$ cat config.mk
export PLATFORM = asap7
export DESIGN_NAME = byte_unstripping_n
export DESIGN_NICKNAME = d
export VERILOG_FILES = /design/src/rtl/byte_unstripping_n.sv
export SDC_FILE = /design/constraint.sdc
export NUM_CORES = 1
export LEC_CHECK = 0
export BUFFER_PORTS_ARGS = -buffer_cell BUFx2_ASAP7_75t_R
export CAP_MARGIN = 5
export CORE_MARGIN = 1
export CORE_UTILIZATION = 55
export CORNER = BC
export CTS_BUF_LIST = BUFx8_ASAP7_75t_R
export CTS_CLUSTER_DIAMETER = 10
export DETAILED_ROUTE_END_ITERATION = 8
export PLACE_DENSITY = 0.75
export RECOVER_POWER = 100
export SYNTH_ARGS = -nofsm -noshare
export SYNTH_HDL_FRONTEND = slang
export SYNTH_SLANG_ARGS = --single-unit
$ cat constraint.sdc
# times in ps, capacitances in fF
create_clock -name clk_f -period 294 [get_ports clk_f]
set_input_delay 29.4 -clock clk_f [delete_from_list [all_inputs] [get_ports clk_f]]
set_output_delay 29.4 -clock clk_f [all_outputs]
set_load 2 [all_outputs]
$ cat src/rtl/byte_unstripping_n.sv
// Buffers striped multi-lane words and replays their valid bytes one per cycle, in word order then ascending lane.
// Latency: 1 cycle from accept into an empty buffer to data_demux; in_ready drops when full, output holds while out_ready=0.
module byte_unstripping_n #(
   parameter int DATA_W = 8,
   parameter int LANES  = 4,
   parameter int DEPTH  = 4
) (
   input  logic                       clk_f,
   input  logic                       reset,
   input  logic [LANES*DATA_W-1:0]    data_stripe,
   input  logic [LANES-1:0]           valid_stripe,
   output logic                       in_ready,
   output logic [DATA_W-1:0]          data_demux,
   output logic                       valid_demux,
   input  logic                       out_ready,
   output logic [$clog2(DEPTH):0]     fill_level,
   output logic                       err_pattern
);

   localparam int LW = $clog2(LANES);
   localparam int AW = $clog2(DEPTH);
   localparam logic [AW:0] FULL = (AW+1)'(DEPTH);
   localparam logic [AW:0] ONE  = (AW+1)'(1);

   logic [LANES*DATA_W-1:0] dat_mem [DEPTH];
   logic [LANES-1:0]        msk_mem [DEPTH];

   logic [AW-1:0]           wr_ptr, rd_ptr;
   logic [AW:0]             fill;
   logic [LW-1:0]           lane_ptr;
   logic                    rdy_q;

   logic [LANES*DATA_W-1:0] head_dat;
   logic [LANES-1:0]        head_msk, higher, next_msk;
   logic                    last, push, xfer, pop;

   function automatic logic [LW-1:0] first_lane(input logic [LANES-1:0] m);
      first_lane = '0;
      for (int k = LANES-1; k >= 0; k--)
         if (m[k]) first_lane = LW'(k);
   endfunction

   function automatic logic contiguous(input logic [LANES-1:0] m);
      contiguous = ((m & (m + LANES'(1))) == '0);
   endfunction

   always_comb begin
      head_dat    = dat_mem[rd_ptr];
      head_msk    = msk_mem[rd_ptr];
      // Lanes strictly above lane_ptr that are still valid in the head word.
      higher      = head_msk & ~((LANES'(2) << lane_ptr) - LANES'(1));
      last        = (higher == '0);
      valid_demux = (fill != '0);
      data_demux  = valid_demux ? head_dat[int'(lane_ptr)*DATA_W +: DATA_W] : '0;
      in_ready    = rdy_q && (fill != FULL);
      push        = (|valid_stripe) && in_ready;
      xfer        = valid_demux && out_ready;
      pop         = xfer && last;
      // The word that becomes head after a pop: already buffered, or arriving now.
      next_msk    = (fill > ONE) ? msk_mem[rd_ptr + AW'(1)] : valid_stripe;
      fill_level  = fill;
   end

   always_ff @(posedge clk_f) begin
      if (push) begin
         dat_mem[wr_ptr] <= data_stripe;
         msk_mem[wr_ptr] <= valid_stripe;
      end
   end

   always_ff @(posedge clk_f or posedge reset) begin
      if (reset) begin
         wr_ptr      <= '0;
         rd_ptr      <= '0;
         fill        <= '0;
         lane_ptr    <= '0;
         err_pattern <= 1'b0;
         rdy_q       <= 1'b0;
      end else begin
         rdy_q <= 1'b1;
         if (push) begin
            wr_ptr <= wr_ptr + AW'(1);
            if (!contiguous(valid_stripe)) err_pattern <= 1'b1;
         end
         if (pop) rd_ptr <= rd_ptr + AW'(1);
         case ({push, pop})
            2'b10:   fill <= fill + ONE;
            2'b01:   fill <= fill - ONE;
            default: fill <= fill;
         endcase
         if (!valid_demux && push)
            lane_ptr <= first_lane(valid_stripe);
         else if (pop) begin
            if ((fill > ONE) || push) lane_ptr <= first_lane(next_msk);
         end else if (xfer)
            lane_ptr <= first_lane(higher);
      end
   end

endmodule

==> results.md <==
* Main combinational cell family by area after synthesis: simple AND/OR/NAND/NOR gates
* Seq/Total Area, Yosys at 41.1%
* Yosys warning count at 1
* Yosys reg bits at 155
* Crit start category: flop
* Yosys top cell area share at 37.4%
* Via count at 7,529
* Netlist area before placement at about 110 um^2
* Layout cell share with drive strength beyond 1 at around a quarter
* TritonRoute pass-1 iters at 5
* Max FO, Critical Path at 68
* WL final at 2070 um
* Fin. Hold Viols at 0
* GR Overflow Total at 0
* Rel. slew slack at 44.5%
* Clock-pin slew on the worst setup and hold paths at 13 ps
* Period utilisation layout at 106%
* Clock latency on the worst-skew pair at about 48 ps
* Num CTS Buffers at 17
* Post-Syn Instances at 900
* Critical Path RT at 265 ps
* N_diodes at 0
* R2r setup slk at 14 ps
* Final ANT Viol Nets at 0
* Simple-gate area share of the yosys netlist at between 20% and 30%
* Overall power at 5.10 mW
* Count of final setup violators at 8
* Setup WS post-layout at -16.9 ps
* TritonCTS clock tree: built
* Iter 0 DRT Violations at 180
* Die Wd at approximately 16 um
* WP data arrival at 281 ps
* Complex-gate fraction of the synthesized area at roughly 24%
* Violated checks: setup timing
* Top-count cell post-synth: AO21x1
* Maximum level of the CTS H-tree at 4
* Max IR drop VDD at 10.8 mV
* Synth top area cells: DFFHQNx1 37%, AO21x1 12%, NOR2x1 12%
* Port Buffers at 52
* M3 Wirelength at 1010 um
* DR vias/cell at a little under 7
* Slew Viols, Final at 0
* M2 Wirelength at ~850 um
* Max Cap Viol at 0
* Leak Pwr at 72.4 nW
* Top Ports at 53
* Routed WL per cell at 1.91 um
* Tot GR Track Use at 9.60%
* Vias in the first global route at 6,911
* Mean Syn Cell Area at 0.125 um^2
* Kind of critical path: reg -> out
* Area share of fa/ha/maj cells after synthesis at 0%
* Top cells by count, synth: 158 x AO21x1, 152 x NOR2x1, 144 x DFFHQNx1, 85 x INVx1, 83 x NAND2x1
* Post-synthesis xor/xnor area fraction at 1.17%
* Die height at 16.3 um
* Placed wire-length estimate at about 1400 um
* Unique masters post-synth at 32
* Final net count at 1,010
* Period minus WS final at 311 ps
* Outcome: finished with violations
* Cell taking the most area after synthesis: DFFHQNx1
* Post-synth ARST share at 7.10%
* Pwr dens at 41,400 nW/um^2
* Main synth FF type: DFFHQNx1
* First-pass GRT wire length at 3310 um
* Die ar. at 265 um^2
* Sink Count at 155
* Area Overhead vs Synth at 9.68%
* Measured slew at the worst slew-check pin at 178 ps
* Residual DRC at 0
* Pre-CTS WS at 46.9 ps
* CORE AREA at 200 um^2
* Largest net degree at the start of global routing at 90
* M4 routed WL at 170 um
* Root Buffer: BUFx8
* Crit. End Element: output pin
* Worst min-delay path class: in -> reg
* Clock skew at 3.35 ps
* Starting Density at 56.1%
* Core Rows at 52
* Core Util, Final at 61.5%
* Clk buf depth at 2
* Fmax at ~3.2 GHz
* Final GP Congestion at 0.563
## state kept, by name, indices dropped and copies added, names as in the netlist
| signal | flops |
|---|---|
| wr_ptr | 2 |
| rdy_q | 1 |
| rd_ptr | 2 |
| lane_ptr | 2 |
| msk_mem | 16 |
| dat_mem | 128 |
| fill_level | 3 |
| err_pattern | 1 |
## layout make-up
cell class	count	area, um^2
Sequential cell	155	46.2
Tie cell	12	0.525
Clock inverter	11	1.08
Fill cell	1134	77.0
Multi-Input combinational cell	588	56.3
Clock buffer	19	3.32
Timing Repair Buffer	111	9.01
Inverter	86	3.79
Tap cell	104	3.03
## worst max-delay path, stage by stage (launching register included)
cell,delay [ps]
DFFASRHQNx1,46
BUFx10,26
OA211x2,48
OR3x1,23
AND3x1,15
OA21x2,18
BUFx2,15
## final timing paths
path                            startpoint        endpoint  depth (start not counted)
hold / removal             data_stripe[16]  dat_mem[2][16]                          2
max in group asynchronous            reset       rd_ptr[1]                          3
setup reg to reg             fill_level[1]  dat_mem[2][12]                          7
min in group asynchronous            reset           rdy_q                          3
setup / recovery                 rd_ptr[0]   data_demux[4]                          6
hold reg to reg                err_pattern     err_pattern                          2
## through the flow
stage	instances	setup TNS (ps)	hold WS [ps]	area, um^2
after floorplan	911	0	29.0	113
after global placement	1022	0	45.8	117
after detailed placement	1022	0	46.0	117
after CTS	1083	0	0.127	123
after global routing	1086	-0.0459	0.881	123
final	1086	-93.5	2.23	123
## routing by layer
| metal | GRT usage [%] | share of wire (%) | up-vias |
|---|---|---|---|
| M1 | - | - | 3114 |
| M2 | 23.1 | 41 | 4055 |
| M3 | 19.1 | 49 | 314 |
| M4 | 2.28 | 8.2 | 46 |
| M5 | 2.21 | 2.0 | 0 |
| M6 | 0 | 0 | 0 |
| M7 | 0 | 0 | - |
## power breakdown
part / internal [mW] / switching (mW) / total [mW]
Combinational: 1.39 / 1.21 / 2.60
Sequential: 1.55 / 0.338 / 1.89
Clock: 0.310 / 0.305 / 0.615
Total: 3.25 / 1.85 / 5.10
## cell usage in the layout (no fill, tap or decap), types with 2 or more instances in the layout
cell	n
AND2x2	12
BUFx3	7
OR3x1	34
XNOR2x2	6
BUFx8	19
DFFHQNx1	144
AO211x2	3
NOR2x1	152
INVx3	2
INVx2	4
OA21x2	11
AND3x1	23
OR2x2	5
NAND2x2	3
NAND2x1	80
INVx1	85
OR4x1	2
AO21x1	159
OA211x2	77
DFFASRHQNx1	11
BUFx2	100
TIEHIx1	12
AOI211x1	4
AO32x1	2
XNOR2x1	2
INVx4	4
AO221x1	6
AOI21x1	2
## what timing repair did
item	in CTS	in global routing
setup buffers	0	1
gates resized for setup	0	6
setup endpoints to repair	0	8
endpoints found under the hold margin	121	2
hold buffers	31	1
## cells by family (layout without fill, tap and decap cells)
logic type             Yosys count  in the layout
AO/OA/AOI/OAI                  266            266
XOR/XNOR                         8              8
buffers and inverters          156            227
flip-flops                     155            155
other                            1             12
AND/OR/NAND/NOR                314            314
No activity file was read; power rests on OpenSTA's default activity.
